[config.mk]
export PLATFORM = asap7
export DESIGN_NAME = i2c_cfg_sequencer
export DESIGN_NICKNAME = d
export VERILOG_FILES = /design/src/rtl/i2c_cfg_sequencer.sv
export SDC_FILE = /design/constraint.sdc
export NUM_CORES = 1
export LEC_CHECK = 0
export ABC_AREA = 1
export CORE_ASPECT_RATIO = 0.9
export CORE_UTILIZATION = 26
export CORNER = WC
export CTS_CLUSTER_SIZE = 12
export DETAILED_ROUTE_END_ITERATION = 8
export DONT_BUFFER_PORTS = 1
export HOLD_SLACK_MARGIN = 10.0
export SYNTH_ARGS = -nofsm -noshare
export SYNTH_HDL_FRONTEND = slang
export SYNTH_SLANG_ARGS = --single-unit
[constraint.sdc]
# times in ps, capacitances in fF
create_clock -name i_clk -period 1140 [get_ports i_clk]
set_input_delay 57 -clock i_clk [delete_from_list [all_inputs] [get_ports i_clk]]
set_output_delay 57 -clock i_clk [all_outputs]
set_load 10 [all_outputs]
[src/rtl/i2c_cfg_sequencer.sv]
`default_nettype none
// ============================================================================
//  Module      : i2c_cfg_sequencer
//  Description : Table-driven register-init sequencer. After a start pulse it
//                walks an external ROM of {reg, data} entries and issues one
//                single-byte write per entry to the I2C/SCCB request manager.
//                It honours delay (reg 8'hFE) and end (16'hFFFF) markers,
//                retries NACKed transactions and reports busy/done/error.
//  Optional    : `define I2C_CFG_READBACK_EN adds a verify read after every
//                successful write; a mismatching read-back flags an error.
//  Ports       : i_clk/i_rst_n      clock, asynchronous active-low reset
//                i_start            start pulse (ignored while busy)
//                o_rom_addr/i_rom_data  table ROM (1-cycle read latency)
//                o_valid/i_ready    request handshake to the manager
//                o_we, o_sccb_mode, o_addr_slave, o_addr_reg, o_burst_num
//                                   request descriptor
//                o_valid_wr_byte/o_wr_byte/i_ready_wr_byte  write byte stream
//                i_nack, i_rd_valid, i_rd_byte, i_txn_done  manager status
//                o_busy, o_done, o_error   sequence status (done/error sticky)
//  Revision    : 1.0  initial release
// ============================================================================
module i2c_cfg_sequencer #(
   parameter int         ROM_AW     = 8,
   parameter logic [6:0] SLAVE_ADDR = 7'h21,
   parameter int         SCCB_MODE  = 1,
   parameter int         DELAY_UNIT = 25000,
   parameter int         MAX_RETRY  = 3
) (
   input  logic              i_clk,
   input  logic              i_rst_n,
   input  logic              i_start,
   output logic [ROM_AW-1:0] o_rom_addr,
   input  logic [15:0]       i_rom_data,
   output logic              o_valid,
   input  logic              i_ready,
   output logic              o_we,
   output logic              o_sccb_mode,
   output logic [6:0]        o_addr_slave,
   output logic [7:0]        o_addr_reg,
   output logic [3:0]        o_burst_num,
   output logic              o_valid_wr_byte,
   output logic [7:0]        o_wr_byte,
   input  logic              i_ready_wr_byte,
   input  logic              i_nack,
   input  logic              i_rd_valid,
   input  logic [7:0]        i_rd_byte,
   input  logic              i_txn_done,
   output logic              o_busy,
   output logic              o_done,
   output logic              o_error
);

   localparam logic [31:0] DELAY_UNIT_C = 32'(DELAY_UNIT);
   localparam logic [7:0]  MAX_RETRY_C  = 8'(MAX_RETRY);

   typedef enum logic [3:0] {
      ST_IDLE    = 4'd0,
      ST_FETCH   = 4'd1,
      ST_DECODE  = 4'd2,
      ST_REQ     = 4'd3,
      ST_WAIT    = 4'd4,
      ST_DELAY   = 4'd5,
`ifdef I2C_CFG_READBACK_EN
      ST_RB_REQ  = 4'd6,
      ST_RB_WAIT = 4'd7,
`endif
      ST_DONE    = 4'd8,
      ST_ERROR   = 4'd9
   } state_t;

   state_t            state_q;
   logic [ROM_AW-1:0] rom_addr_q;
   logic              valid_q;
   logic              we_q;
   logic [7:0]        addr_reg_q;
   logic              valid_wr_byte_q;
   logic [7:0]        wr_byte_q;
   logic              busy_q;
   logic              done_q;
   logic              error_q;
   logic [7:0]        retry_q;
   logic              nack_seen_q;
   logic [31:0]       delay_q;

   logic [ROM_AW-1:0] rom_addr_d;
   logic              addr_last;
   logic [31:0]       delay_total;
   logic              txn_failed;
   logic              retry_ok;

   assign rom_addr_d  = rom_addr_q + ROM_AW'(1);
   // Incrementing past the last entry would wrap to 0: treat it as end of table.
   assign addr_last   = &rom_addr_q;
   assign delay_total = {24'd0, i_rom_data[7:0]} * DELAY_UNIT_C;
   // A NACK in the same cycle as txn_done still fails the transaction.
   assign txn_failed  = nack_seen_q | i_nack;
   assign retry_ok    = retry_q < MAX_RETRY_C;

`ifdef I2C_CFG_READBACK_EN
   logic [7:0] rd_byte_q;
   logic       rd_seen_q;
   logic [7:0] rd_cmp;
   logic       rd_have;
   // The read byte may arrive in the same cycle as txn_done.
   assign rd_cmp  = i_rd_valid ? i_rd_byte : rd_byte_q;
   assign rd_have = i_rd_valid | rd_seen_q;
`else
   logic unused_rd;
   assign unused_rd = ^{i_rd_valid, i_rd_byte};
`endif

   always_ff @(posedge i_clk or negedge i_rst_n) begin
      if (!i_rst_n) begin
         state_q         <= ST_IDLE;
         rom_addr_q      <= '0;
         valid_q         <= 1'b0;
         we_q            <= 1'b0;
         addr_reg_q      <= 8'd0;
         valid_wr_byte_q <= 1'b0;
         wr_byte_q       <= 8'd0;
         busy_q          <= 1'b0;
         done_q          <= 1'b0;
         error_q         <= 1'b0;
         retry_q         <= 8'd0;
         nack_seen_q     <= 1'b0;
         delay_q         <= 32'd0;
`ifdef I2C_CFG_READBACK_EN
         rd_byte_q       <= 8'd0;
         rd_seen_q       <= 1'b0;
`endif
      end else begin
         // The write-byte stream handshakes independently of the request.
         if (valid_wr_byte_q && i_ready_wr_byte) valid_wr_byte_q <= 1'b0;
         // Sticky until the next attempt is issued (cleared below).
         if (i_nack) nack_seen_q <= 1'b1;
`ifdef I2C_CFG_READBACK_EN
         if (i_rd_valid) begin
            rd_byte_q <= i_rd_byte;
            rd_seen_q <= 1'b1;
         end
`endif
         case (state_q)
            ST_IDLE: begin
               if (i_start) begin
                  rom_addr_q <= '0;
                  done_q     <= 1'b0;
                  error_q    <= 1'b0;
                  retry_q    <= 8'd0;
                  busy_q     <= 1'b1;
                  state_q    <= ST_FETCH;
               end
            end

            ST_FETCH: state_q <= ST_DECODE;

            ST_DECODE: begin
               if (i_rom_data == 16'hFFFF) begin
                  done_q  <= 1'b1;
                  busy_q  <= 1'b0;
                  state_q <= ST_DONE;
               end else if (i_rom_data[15:8] == 8'hFE) begin
                  if (addr_last) begin
                     done_q  <= 1'b1;
                     busy_q  <= 1'b0;
                     state_q <= ST_DONE;
                  end else begin
                     // The next entry is prefetched during the delay, so the
                     // following DECODE lands delay_total cycles after this one
                     // (never sooner than the 2-cycle FETCH path allows).
                     rom_addr_q <= rom_addr_d;
                     if (delay_total <= 32'd2) begin
                        state_q <= ST_FETCH;
                     end else begin
                        delay_q <= delay_total - 32'd2;
                        state_q <= ST_DELAY;
                     end
                  end
               end else begin
                  addr_reg_q      <= i_rom_data[15:8];
                  wr_byte_q       <= i_rom_data[7:0];
                  valid_q         <= 1'b1;
                  we_q            <= 1'b1;
                  valid_wr_byte_q <= 1'b1;
                  nack_seen_q     <= 1'b0;
                  state_q         <= ST_REQ;
               end
            end

            ST_REQ: begin
               if (i_ready) begin
                  valid_q <= 1'b0;
                  state_q <= ST_WAIT;
               end
            end

            ST_WAIT: begin
               if (i_txn_done) begin
                  if (txn_failed) begin
                     if (retry_ok) begin
                        retry_q         <= retry_q + 8'd1;
                        valid_q         <= 1'b1;
                        we_q            <= 1'b1;
                        valid_wr_byte_q <= 1'b1;
                        nack_seen_q     <= 1'b0;
                        state_q         <= ST_REQ;
                     end else begin
                        error_q         <= 1'b1;
                        busy_q          <= 1'b0;
                        valid_wr_byte_q <= 1'b0;
                        state_q         <= ST_ERROR;
                     end
                  end else begin
`ifdef I2C_CFG_READBACK_EN
                     valid_q     <= 1'b1;
                     we_q        <= 1'b0;
                     nack_seen_q <= 1'b0;
                     rd_seen_q   <= 1'b0;
                     state_q     <= ST_RB_REQ;
`else
                     retry_q <= 8'd0;
                     if (addr_last) begin
                        done_q  <= 1'b1;
                        busy_q  <= 1'b0;
                        state_q <= ST_DONE;
                     end else begin
                        rom_addr_q <= rom_addr_d;
                        state_q    <= ST_FETCH;
                     end
`endif
                  end
               end
            end

`ifdef I2C_CFG_READBACK_EN
            ST_RB_REQ: begin
               if (i_ready) begin
                  valid_q <= 1'b0;
                  state_q <= ST_RB_WAIT;
               end
            end

            ST_RB_WAIT: begin
               if (i_txn_done) begin
                  if (txn_failed) begin
                     // Retry counter is shared with the preceding write.
                     if (retry_ok) begin
                        retry_q     <= retry_q + 8'd1;
                        valid_q     <= 1'b1;
                        nack_seen_q <= 1'b0;
                        rd_seen_q   <= 1'b0;
                        state_q     <= ST_RB_REQ;
                     end else begin
                        error_q <= 1'b1;
                        busy_q  <= 1'b0;
                        state_q <= ST_ERROR;
                     end
                  end else if (!rd_have || (rd_cmp != wr_byte_q)) begin
                     error_q <= 1'b1;
                     busy_q  <= 1'b0;
                     state_q <= ST_ERROR;
                  end else begin
                     retry_q <= 8'd0;
                     if (addr_last) begin
                        done_q  <= 1'b1;
                        busy_q  <= 1'b0;
                        state_q <= ST_DONE;
                     end else begin
                        rom_addr_q <= rom_addr_d;
                        state_q    <= ST_FETCH;
                     end
                  end
               end
            end
`endif

            ST_DELAY: begin
               if (delay_q == 32'd0) state_q <= ST_DECODE;
               else                  delay_q <= delay_q - 32'd1;
            end

            ST_DONE:  state_q <= ST_IDLE;
            ST_ERROR: state_q <= ST_IDLE;
            default:  state_q <= ST_IDLE;
         endcase
      end
   end

   assign o_rom_addr      = rom_addr_q;
   assign o_valid         = valid_q;
   assign o_we            = we_q;
   assign o_sccb_mode     = (SCCB_MODE != 0);
   assign o_addr_slave    = SLAVE_ADDR;
   assign o_addr_reg      = addr_reg_q;
   assign o_burst_num     = 4'd0;
   assign o_valid_wr_byte = valid_wr_byte_q;
   assign o_wr_byte       = wr_byte_q;
   assign o_busy          = busy_q;
   assign o_done          = done_q;
   assign o_error         = error_q;

endmodule
`default_nettype wire

======== Word-level counts from Yosys, hierarchy flattened ========
Cells that the tools add are included.
storage, ports and cells
  bits of input ports ..................... 32
  output and inout port bits .............. 42
  flip-flop bits (word level) ............. 75
  logic and storage cells ................. 136
operators by class
  bitwise operators ....................... 3
  muxes and demuxes ....................... 70
  add/subtract/negate cells ............... 4
  eq/ne operators ......................... 24
  multipliers ............................. 1
  reduce and logical (&&, ||, !) cells .... 19
  magnitude comparators ................... 2
operator list
  operator                                                                           number
  32-bit 2-to-1 mux                                                                  5
  8-bit 2-to-1 mux                                                                   9
  32-bit case mux with 2 select lines                                                1
  4-bit 2-to-1 mux                                                                   10
  1-bit 2-to-1 mux                                                                   34
  32-bit zero test                                                                   1
  32-bit by 1-bit subtractor with 32-bit output, second input constant               1
  2-bit != test, second input constant                                               14
  4-bit case mux with 6 select lines                                                 1
  8-bit case mux with 3 select lines                                                 1
  23-bit by 2-bit subtractor with 24-bit output, second input constant               1
  23-bit by 2-bit less-or-equal comparator with 1-bit output, second input constant  1
  8-bit by 12-bit multiplier with 20-bit output, second input constant               1
  6-bit AND reduction                                                                3
  8-bit by 1-bit adder with 8-bit output, second input constant                      2
  16-bit == test, second input constant                                              1
  8-bit case mux with 2 select lines                                                 1
  5-bit AND reduction                                                                3
  3-bit != test, second input constant                                               3
  1-bit case mux with 3 select lines                                                 3
  4-bit by 2-bit == test with 1-bit output, second input constant                    2
  4-bit by 3-bit == test with 1-bit output, second input constant                    2
  8-bit == test, second input constant                                               1
  8-bit by 2-bit < comparator with 1-bit output, second input constant               1
  13 further kinds                                                                   21

======== Longest topological paths before layout ========
Gate-level depths: netlist of the first run.
  word-level depth ........................ 7
  mapped depth ............................ 18
  gate-level depth less buffers ........... 17

======== Worst setup path before layout of the first run ========
Ideal clock, no wire load.
  kind .................................... in2reg
  from .................................... input port i_rom_data[4]
  to ...................................... register delay_q[28]
  setup slack ............................. 133.4 ps
  setup time .............................. 37.2 ps
  cell stages on the path ................. 16
  path buffers ............................ 2
  arrival time ............................ 969.5 ps
  required time ........................... 1102.8 ps
  cell sequence ........................... BUFx2 > INVx1 > FAx1 > FAx1 > INVx1 > FAx1 > XOR2x2 > XNOR2x2 > NAND2x1 > AOI21x1 > NOR3x2 > INVx3 > NAND2x2 > INVx6 > BUFx12f > OAI21x1
between the ends
  longest elaborated chain between the ends .. 7
  elaborated cells between the ends (all ways) .. 12
  those cells by class .................... add/sub (1); mul (1); order compare (1); eq/ne (3); mux (5); reduce/logical (1)
RTL lines
  what                                           line  text
  from (decl)                                    33    input logic [15:0] i_rom_data,
  8-bit by 12-bit multiplier with 20-bit output  94    assign delay_total = {24'd0, i_rom_data[7:0]} * DELAY_UNIT_C;
  23-bit by 2-bit subtractor with 24-bit output  174   delay_q <= delay_total - 32'd2;
  32-bit 2-to-1 mux                              171   if (delay_total <= 32'd2) begin
  32-bit 2-to-1 mux                              162   if (addr_last) begin
  32-bit 2-to-1 mux                              161   end else if (i_rom_data[15:8] == 8'hFE) begin
  32-bit 2-to-1 mux                              157   if (i_rom_data == 16'hFFFF) begin
  32-bit case mux with 2 select lines            142   case (state_q)
  to (signal assigned)                           174
  to (signal assigned)                           278   else delay_q <= delay_q - 32'd1;
  to (decl)                                      83    logic [31:0] delay_q;
Several ways; a longest one is shown, not always the timed one. The select of a mux whose other input is x is not followed.
A chain may end at the register's enable or synchronous reset.

======== Worst setup path in the final report of the first run ========
  from .................................... input port i_rom_data[6]
  to ...................................... register delay_q[8]
between the ends
  longest elaborated chain between the ends .. 4
  elaborated cells between the ends (all ways) .. 6
  those cells by class .................... mul (1); order compare (1); eq/ne (3); reduce/logical (1)
RTL lines
  what                                                        line
  8-bit by 12-bit multiplier with 20-bit output               94
  23-bit by 2-bit less-or-equal comparator with 1-bit output  171
  2-bit != test (no line)                                     -
  6-bit AND reduction (no line) (*)                           -
Mark *: on every way between the ends. The rest lies on a longest branch, timed or not.

==> flow_summary.yaml, run 1 <==
synthesis:
  synth_seq_area_share_pct: 26.7
  synth.top_cell.area_share_pct: 26.7
  synthTopCellsByCount: "INVx1_ASAP7_75t_R (156), NOR2x1_ASAP7_75t_R (102), OAI21x1_ASAP7_75t_R (94), NAND2x1_ASAP7_75t_R (79), DFFASRHQNx1_ASAP7_75t_R (75)"
  syn_area_per_cell_um2: 0.120
  netlist.top_cell.by_area: "DFFASRHQNx1_ASAP7_75t_R"
  postSynthCellCount: 889
  postSynthRegisterBits: 75
  yosys.cell_count.top_type: "INVx1_ASAP7_75t_R"
  ys.warnings.count: 1
  asyncSetResetFlopFracSynth_pct: 100
  synth_cell_types: 39
  mappedNetlistArea_um2: 106
  dominantRegCellSynth: "DFFASRHQNx1_ASAP7_75t_R"
  post_synth_main_area_contributors: "DFFASRHQNx1_ASAP7_75t_R (27%), OAI21x1_ASAP7_75t_R (10%), NOR2x1_ASAP7_75t_R (8.4%)"
critical_path:
  slowest_stage: "FAx1_ASAP7_75t_R"
  cp-endpoint: "delay_q[8]"
  timing.critical_path.from_type: "input port"
  critPathLaunch: "i_rom_data[6]"
  worst-path-stages: 14
  buf_inv_stages_crit_path: 4
  crit_path_end_kind: "flip-flop"
  critPathRequiredTime_ps: 1181
  register_to_register_setup_slack_ps: 261
  critPathTopFamily: "adder cells"
  worst_ep_arrival_time_ps: 1035
  critical_path.reg2reg.endpoint: "delay_q[8]"
  r2r-start: "delay_q[0]"
  critPathMaxStageDelay_ps: 154
  rr_worst_depth: 13
  critPathMaxFanout: 28
  critical-path-top-cell-by-count: "FAx1_ASAP7_75t_R"
  timing.critical_path.cells: "INVx1, FAx1, FAx1, INVx1, FAx1, XOR2x2, XNOR2x2, NAND2x1, AOI21x1, NOR3x2, INVx3, NAND2x2, INVx6, OAI21x1"
  timing_worst_setup_path_type: "in -> reg"
global_routing:
  global_routing_usage_on_m4_pct: 1.35
  grt_first_pass_wirelength_um: 3430
  grt_util_m3_pct: 10.4
  use_m2_pct: 12.8
  grt_overflow: 0
  grt_max_degree: 76
  track_usage_pct: 5.29
  top_usage_layer: "M2"
  number_of_global_route_vias_before_repair: 7012
drt:
  route.detailed.drc: 0
  via_per_inst: 6.68
  drt-total-wl_um: 2130
  avgRoutedWirePerCell_um: 1.89
  count_of_routing_violations_after_the_opening_detailed_route_iteration: 126
  ant_nets: 0
  detailedRoute.firstPassIterationCount: 3
  vias: 7543
hold_path:
  worstHoldPathType: "in -> async"
cells_and_area:
  fillers: 1831
  layout.nets: 1027
  area.growth.synth_to_final_pct: 8.96
  multi_input_area_um2: 67.4
  max_ffs_per_register: 32
  top_register: "delay_q"
  post_route_cells_drive_above_1_share_pct: 16.1
  regArea_um2: 28.4
  final_std_cell_area_no_fill_um2: 116
  layoutNonFillerInstCount: 1129
  n_diodes: 0
power_and_ir_drop:
  pwr_density_cell_mw_per_mm2: 3630
  power.leakage_nw: 1090
  total_power_mw: 0.421
  worst_ir_drop_vdd_v: 0.00137
placed_design:
  gp_congestion: 0.541
  io_buffers: 0
  detailed_place.area_um2: 111
  post-place-cells: 1084
  place_hpwl_um: 1660
cts:
  clkSlewWorstSetupHoldPaths_ps: 25
  htreeDepth: 3
  clockRootBuffer: "BUFx8_ASAP7_75t_R"
  cts_tree: "done"
  number_of_sinks_driven_by_the_clock_tree: 75
  postCtsSetupRepairBufs: 0
  clkLatencyLatePin_ps: 78
  cts-root-to-sink-buffers: 2
  cts_hold_buffers: 29
  cts_inserted_buffers: 9
timing:
  worst_slew_margin_rel_pct: 27.4
  maxSlewViolCount: 0
  timing.final.hold_violations: 0
  finalCritPeriodShare_pct: 87.2
  finClkSkew_ps: 5.58
  setup_tns_ps: 0
  tightest_slew_ps: 232
  timing.fmax_ghz: 1.01
  unrepaired_setup_endpoints_after_global_routing: "false"
  post-route-min-period_ps: 994
  total_of_endpoints_with_negative_setup_slack_in_the_final_report: 0
floorplanning:
  die_boundary_height_um: 21.2
  initial_utilization_pct: 26.4
  die_x_um: 23.3
  design.portCount: 74
  placementRows: 70
  fp.dieArea_um2: 494
  floorplan.core_area_um2: 402
status:
  outcome: "finished, final reports clean"
job:
  max_capacitance_violation_total: 0
-- kinds of logic (layout without fill, tap and decap cells) --
family,Yosys count,count (layout),synth area share [%]
and+or+nand+nor,329,329,30.8
AOI/OAI and AO/OA,246,246,25.7
buffers and inverters,194,209,9.79
DFF,75,75,26.7
xor gates and xnor gates,33,33,4.98
adders and majority gates,10,10,1.92
other,2,87,0.0823
-- placed cells by master, fill, tap and decap left out, drive strengths merged, types with 15 or more instances in the layout --
master	Yosys	layout
INV	158	161
NOR2	102	102
OAI21	94	94
NAND2	80	80
TIEHI	1	78
DFFASRHQN	75	75
AOI21	57	57
AO21	53	53
BUF	36	48
NAND3	43	43
AND2	42	42
AND3	30	30
XOR2	25	25
OA21	23	23
OR3	15	15
-- how the worst min path moves through the flow --
stage / startpoint / end / depth (start not counted)
final: i_rst_n / o_rom_addr[3] / 2
after global routing: i_rom_data[4] / o_wr_byte[4] / 2
after CTS: i_rom_data[2] / o_wr_byte[2] / 2
after detailed placement: i_rst_n / o_rom_addr[3] / 0
after global placement: i_rst_n / o_rom_addr[3] / 0
after floorplan: i_rst_n / delay_q[0] / 0
-- cell type report --
type                       count  share of cell area (%)
tie                           87                    3.29
sequential                    75                    24.5
clock buffer                  12                    1.78
timing repair buffer          36                    2.43
inverter                     158                    6.06
multi-input combinational    618                    58.2
clock inverter                 3                   0.214
tap                          140                    3.53
-- routing by layer --
metal	up-vias	wire [um]
M5	0	57
M2	4206	878
M6	0	0
M1	2941	-
M7	-	0
M3	338	1040
M4	58	158
-- per-stage QoR --
step                      setup WS [ps]  util [%]  hold WS (ps)
after floorplan                     133         -          28.8
after global placement             79.3      27.7          30.6
after detailed placement           67.6      27.7          30.4
after CTS                           153      28.8          10.5
after global routing                102      28.8          10.6
final                               146      28.8          12.1
-- report_power, final --
group	internal, mW	switching (mW)
sequential	0.0857	0.0172
combinational	0.0954	0.170
clock	0.0283	0.0226
total	0.209	0.210
No activity file was read; power rests on OpenSTA's default activity.
==> run 2: changes to the inputs <==
--- a/config.mk
+++ b/config.mk
@@ -9,10 +9,13 @@
 export CORE_ASPECT_RATIO = 0.9
 export CORE_UTILIZATION = 26
 export CORNER = WC
+export CTS_BUF_LIST = BUFx8_ASAP7_75t_R
 export CTS_CLUSTER_SIZE = 12
 export DETAILED_ROUTE_END_ITERATION = 8
 export DONT_BUFFER_PORTS = 1
 export HOLD_SLACK_MARGIN = 10.0
+export MAX_ROUTING_LAYER = M5
+export REMOVE_ABC_BUFFERS = 1
 export SYNTH_ARGS = -nofsm -noshare
 export SYNTH_HDL_FRONTEND = slang
 export SYNTH_SLANG_ARGS = --single-unit
==> run 2 against run 1 <==
Against the previous run:
- register-to-register slack better by 45 ps
- via count up 0.52%
- worst hold slack better by 3.2 ps
- total power up 1.2%
- final area up 0.79%
- clock power about the same
- largest power group unchanged
- critical path type unchanged
==> flow_summary.yaml, run 2 (same netlist as run 1, synthesis figures left out) <==
critical_path:
  timing_worst_setup_path_type: "in -> reg"
  slowest_stage: "FAx1_ASAP7_75t_R"
  critical-path-top-cell-by-count: "FAx1_ASAP7_75t_R"
  buf_inv_stages_crit_path: 4
  timing.critical_path.from_type: "input port"
  worst_ep_arrival_time_ps: 1010
  crit_path_end_kind: "flip-flop"
  critPathRequiredTime_ps: 1185
  critPathMaxFanout: 28
  critPathTopFamily: "adder cells"
  timing.critical_path.cells: "INVx1, FAx1, FAx1, INVx1, FAx1, XOR2x2, XNOR2x2, NAND2x1, AOI21x1, NOR3x2, INVx3, NAND2x2, INVx6, OAI21x1"
  critPathMaxStageDelay_ps: 153
timing:
  finClkSkew_ps: 7.07
  timing.fmax_ghz: 1.04
  setup_tns_ps: 0
  maxSlewViolCount: 0
  timing.final.hold_violations: 0
  unrepaired_setup_endpoints_after_global_routing: "false"
  worst_slew_margin_rel_pct: 23.9
  finalCritPeriodShare_pct: 84.6
  post-route-min-period_ps: 964
  total_of_endpoints_with_negative_setup_slack_in_the_final_report: 0
  tightest_slew_ps: 244
cells_and_area:
  max_ffs_per_register: 32
  postLayoutCoreUtil_pct: 29.0
  n_diodes: 0
  layout.cells.most_common_list: "INVx1_ASAP7_75t_R (156), NOR2x1_ASAP7_75t_R (102), OAI21x1_ASAP7_75t_R (94)"
  fillers: 1849
  layout.nets: 1037
  layout.cells.most_common: "INVx1_ASAP7_75t_R"
  top_register: "delay_q"
  post_route_cells_drive_above_1_share_pct: 17.0
  area.growth.synth_to_final_pct: 9.82
cts:
  clockRootBuffer: "BUFx8_ASAP7_75t_R"
  cts_tree: "done"
  htreeDepth: 3
  cts-root-to-sink-buffers: 2
  number_of_sinks_driven_by_the_clock_tree: 75
  clkSlewWorstSetupHoldPaths_ps: 27
  cts_inserted_buffers: 9
  clkLatencyLatePin_ps: 83
global_routing:
  track_usage_pct: 7.23
  grt_overflow: 0
  grt_first_pass_wirelength_um: 3540
  grt_max_degree: 76
  number_of_global_route_vias_before_repair: 7047
drt:
  route.detailed.drc: 0
  vias: 7582
  via_per_inst: 6.65
  ant_nets: 0
  count_of_routing_violations_after_the_opening_detailed_route_iteration: 174
  drt-total-wl_um: 2190
  detailedRoute.firstPassIterationCount: 4
  avgRoutedWirePerCell_um: 1.92
floorplanning:
  fp.dieArea_um2: 494
  design.portCount: 74
  placementRows: 70
  initial_utilization_pct: 26.4
  die_x_um: 23.3
  floorplan.core_area_um2: 402
  die_boundary_height_um: 21.2
power_and_ir_drop:
  pwr_density_cell_mw_per_mm2: 3650
  total_power_mw: 0.426
  power.leakage_nw: 1100
  worst_ir_drop_vdd_v: 0.00164
hold_path:
  worstHoldPathType: "in -> reg"
status:
  outcome: "finished, final reports clean"
placed_design:
  place_hpwl_um: 1680
  io_buffers: 0
  gp_congestion: 0.614
job:
  max_capacitance_violation_total: 0
[run 2: changes by cell type in the layout (fill, tap and decap cells not counted)]
cell                      previous run  this run
INVx2_ASAP7_75t_R                    0         1
INVx6_ASAP7_75t_R                    1         3
INVx3_ASAP7_75t_R                    3         1
INVx4_ASAP7_75t_R                    0         2
BUFx10_ASAP7_75t_R                   2         0
BUFx2_ASAP7_75t_R                   34        44
INVx5_ASAP7_75t_R                    1         0
BUFx3_ASAP7_75t_R                    1         0
INVx8_ASAP7_75t_R                    0         1
CKINVDCx5p33_ASAP7_75t_R             0         1
[run 2: stage by stage]
step,hold slack (ps),setup WS (ps),std cells,instance area [um^2]
CTS,12.0,177,1140,117
detailed placement,38.8,86.6,1086,111
global placement,39.1,83.1,1086,111
global route,12.6,137,1140,117
floorplan,28.8,81.8,938,107
finish,15.4,176,1140,117
[run 2: cell type report]
class | count | area, um^2 | area share, %
tie | 87 | 3.81 | 3.26
timing repair buffer | 46 | 3.53 | 3.02
inverter | 158 | 7.01 | 6.01
sequential | 75 | 28.4 | 24.4
multi-input combinational | 618 | 67.4 | 57.7
tap | 140 | 4.08 | 3.50
clock inverter | 7 | 0.933 | 0.799
clock buffer | 9 | 1.57 | 1.35
[run 2: timing repair]
action	in CTS	in global routing
hold buffers	38	0
hold endpoints to repair	94	0
endpoints found under the setup margin	0	0
setup buffers	0	0
[run 2: final timing paths]
check / slack [ps] / cells after the start / end / start
min in group asynchronous: 21 / 2 / o_rom_addr[5] / i_rst_n
worst max-delay path: 176 / 14 / delay_q[19] / i_rom_data[6]
worst min-delay path: 15 / 3 / state_q[0] / i_start
max in group asynchronous: 1064 / 2 / o_wr_byte[4] / i_rst_n
worst min register to register: 83 / 1 / o_we / o_we
worst max register to register: 307 / 13 / state_q[0] / delay_q[0]
[run 2: layer usage]
metal,wire length [um],GRT usage (%),vias up
M3,1040,10.7,322
M4,167,1.75,54
M1,-,-,2962
M7,0,-,-
M2,931,13.6,4244
M6,0,-,0
M5,48,1.07,0
[run 2: tightest hold or removal path: cells and delay by family]
| family | cells | cell delay, ps |
|---|---|---|
| compound gates | 2 | 53 |
| simple gates | 1 | 11 |
[run 2: where the power goes]
group / total, mW / switching (mW) / leakage [nW] / internal [mW]
Combinational: 0.271 / 0.172 / 895 / 0.0988
Sequential: 0.103 / 0.0174 / 164 / 0.0856
Clock: 0.0512 / 0.0270 / 42.2 / 0.0241
==> run 3: changes to the inputs <==
==> constraint.sdc (replaced) <==
# times in ps, capacitances in fF
create_clock -name i_clk -period 810 [get_ports i_clk]
set_input_delay 40.5 -clock i_clk [delete_from_list [all_inputs] [get_ports i_clk]]
set_output_delay 40.5 -clock i_clk [all_outputs]
set_load 10 [all_outputs]
==> run 3 against run 2 <==
Against the previous run:
- routed wire length rose by 1.6%
- via count rose by 1.2%
- final cell count rose by 2.1%
- sequential power rose by 41%
- global-route usage rose by 0.089 points
- clock skew fell by 1.2 ps
==> flow_summary.yaml, run 3 (same netlist as run 1, synthesis figures left out) <==
status:
  outcome: "finished, final reports clean"
cells_and_area:
  max_ffs_per_register: 32
  layout.cells.most_common: "INVx1_ASAP7_75t_R"
  layout.cells.most_common_list: "INVx1_ASAP7_75t_R (155), NOR2x1_ASAP7_75t_R (101), OAI21x1_ASAP7_75t_R (94)"
  area.growth.synth_to_final_pct: 12.1
  top_register: "delay_q"
  post_route_cells_drive_above_1_share_pct: 19.1
  layoutNonFillerInstCount: 1164
  final_std_cell_area_no_fill_um2: 119
  n_diodes: 0
  layout.nets: 1061
critical_path:
  rr_worst_depth: 13
  register_to_register_setup_slack_ps: 47
  critPathTopFamily: "adder cells"
  critPathMaxStageDelay_ps: 118
  critPathRequiredTime_ps: 858
  r2r-start: "delay_q[0]"
  critPathMaxFanout: 12
  worst_ep_arrival_time_ps: 813
  slowest_stage: "FAx1_ASAP7_75t_R"
  timing_worst_setup_path_type: "in -> reg"
  buf_inv_stages_crit_path: 6
  critical_path.reg2reg.endpoint: "delay_q[21]"
  worst-path-stages: 16
  crit_path_end_kind: "flip-flop"
  timing.critical_path.cells: "INVx1, FAx1, BUFx3, FAx1, INVx1, FAx1, BUFx3, XOR2x2, XNOR2x2, NAND2x1, AOI21x1, BUFx2, NOR2x2, INVx1, OAI21x1, AOI21x1"
  timing.critical_path.from_type: "input port"
timing:
  finClkSkew_ps: 5.85
  tightest_slew_ps: 246
  unrepaired_setup_endpoints_after_global_routing: "false"
  maxSlewViolCount: 0
  timing.final.hold_violations: 0
  finalCritPeriodShare_pct: 94.4
  timing.fmax_ghz: 1.31
  total_of_endpoints_with_negative_setup_slack_in_the_final_report: 0
  worst_slew_margin_rel_pct: 23.0
  worst_hold_margin_ps: 14.2
  setup_tns_ps: 0
  post-route-min-period_ps: 765
drt:
  ant_nets: 0
  route.detailed.drc: 0
  via_per_inst: 6.59
  count_of_routing_violations_after_the_opening_detailed_route_iteration: 139
  drt-total-wl_um: 2220
  vias: 7672
  detailedRoute.firstPassIterationCount: 4
  avgRoutedWirePerCell_um: 1.91
power_and_ir_drop:
  clkPwrFrac_pct: 12.3
  pwr_density_cell_mw_per_mm2: 5090
  p_seq_share_pct: 23.9
  pwr-share-comb_pct: 63.7
  worst_ir_drop_vdd_v: 0.00249
  switchingPower_mw: 0.307
  power_report.internal_total_mw: 0.298
  power.leakage_nw: 1130
  switching_share_pct: 50.6
placed_design:
  post-place-cells: 1100
  io_buffers: 0
  gp_congestion: 0.611
  detailed_place.area_um2: 112
  place_hpwl_um: 1710
global_routing:
  number_of_global_route_vias_before_repair: 7148
  grt_overflow: 0
  track_usage_pct: 7.32
  grt_max_degree: 76
  grt_first_pass_wirelength_um: 3610
hold_path:
  worstHoldPathType: "in -> reg"
  timing.hold.worst_path_depth: 3
  hold_start: "i_rom_data[8]"
  whs_endpoint: "o_addr_reg[0]"
job:
  max_capacitance_violation_total: 0
floorplanning:
  die_boundary_height_um: 21.2
  die_x_um: 23.3
  initial_utilization_pct: 26.4
  fp.dieArea_um2: 494
  design.portCount: 74
  placementRows: 70
  floorplan.core_area_um2: 402
cts:
  clkSlewWorstSetupHoldPaths_ps: 27
  cts_inserted_buffers: 9
  number_of_sinks_driven_by_the_clock_tree: 75
  clockRootBuffer: "BUFx8_ASAP7_75t_R"
  clkLatencyLatePin_ps: 82
  htreeDepth: 3
  cts-root-to-sink-buffers: 2
  cts_tree: "done"
-- run 3: worst max-delay path by stage --
stage	start	endpoint
6_report	i_rom_data[4]	delay_q[31]
2_1_floorplan	i_rom_data[6]	delay_q[0]
3_3_place_gp	i_rom_data[4]	delay_q[31]
5_1_grt	i_rom_data[4]	delay_q[31]
3_5_place_dp	i_rom_data[4]	delay_q[31]
4_1_cts	i_rom_data[4]	delay_q[31]
-- run 3: cell type report --
type | instances | area, um^2
Timing Repair Buffer | 70 | 5.32
Inverter | 158 | 7.03
Clock inverter | 7 | 1.44
Tie cell | 87 | 3.81
Clock buffer | 9 | 1.57
Tap cell | 140 | 4.08
Fill cell | 1888 | 283
Sequential cell | 75 | 28.4
Multi-Input combinational cell | 618 | 67.4
-- run 3: through the flow --
stage / total power, mW / util, % / worst slack, ps
finish: 0.606 / 29.6 / 45.3
global route: 0.633 / 29.6 / 10.2
CTS: 0.608 / 29.6 / 26.3
detailed placement: 0.515 / 28.0 / -130
global placement: 0.513 / 28.0 / -112
floorplan: 0.478 / - / -232
-- run 3: power groups by stage --
stage / logic [mW] / registers [mW] / clock network (mW)
2_1_floorplan: 0.335 / 0.143 / 0
3_3_place_gp: 0.367 / 0.146 / 0
3_5_place_dp: 0.368 / 0.147 / 0
4_1_cts: 0.387 / 0.145 / 0.0762
5_1_grt: 0.406 / 0.148 / 0.0793
6_report: 0.386 / 0.145 / 0.0747
-- run 3: tightest hold or removal path, cell delays in order --
cell	delay [ps]
BUFx2_ASAP7_75t_R	23
AO21x1_ASAP7_75t_R	29
BUFx2_ASAP7_75t_R	27
-- run 3: timing repair --
item                                    in CTS  in global routing
hold buffers                                46                  1
endpoints found under the hold margin      100                  1
setup buffers                                1                  0
endpoints found under the setup margin      14                  9
pin swaps                                    1                  0
-- run 3: per-layer routing --
layer,GRT usage (%),vias to the layer above,wire [um]
M7,-,-,0
M6,-,0,0
M5,1.16,0,55
M4,1.63,64,149
M3,10.6,306,1050
M2,14.1,4292,973
M1,-,3010,-
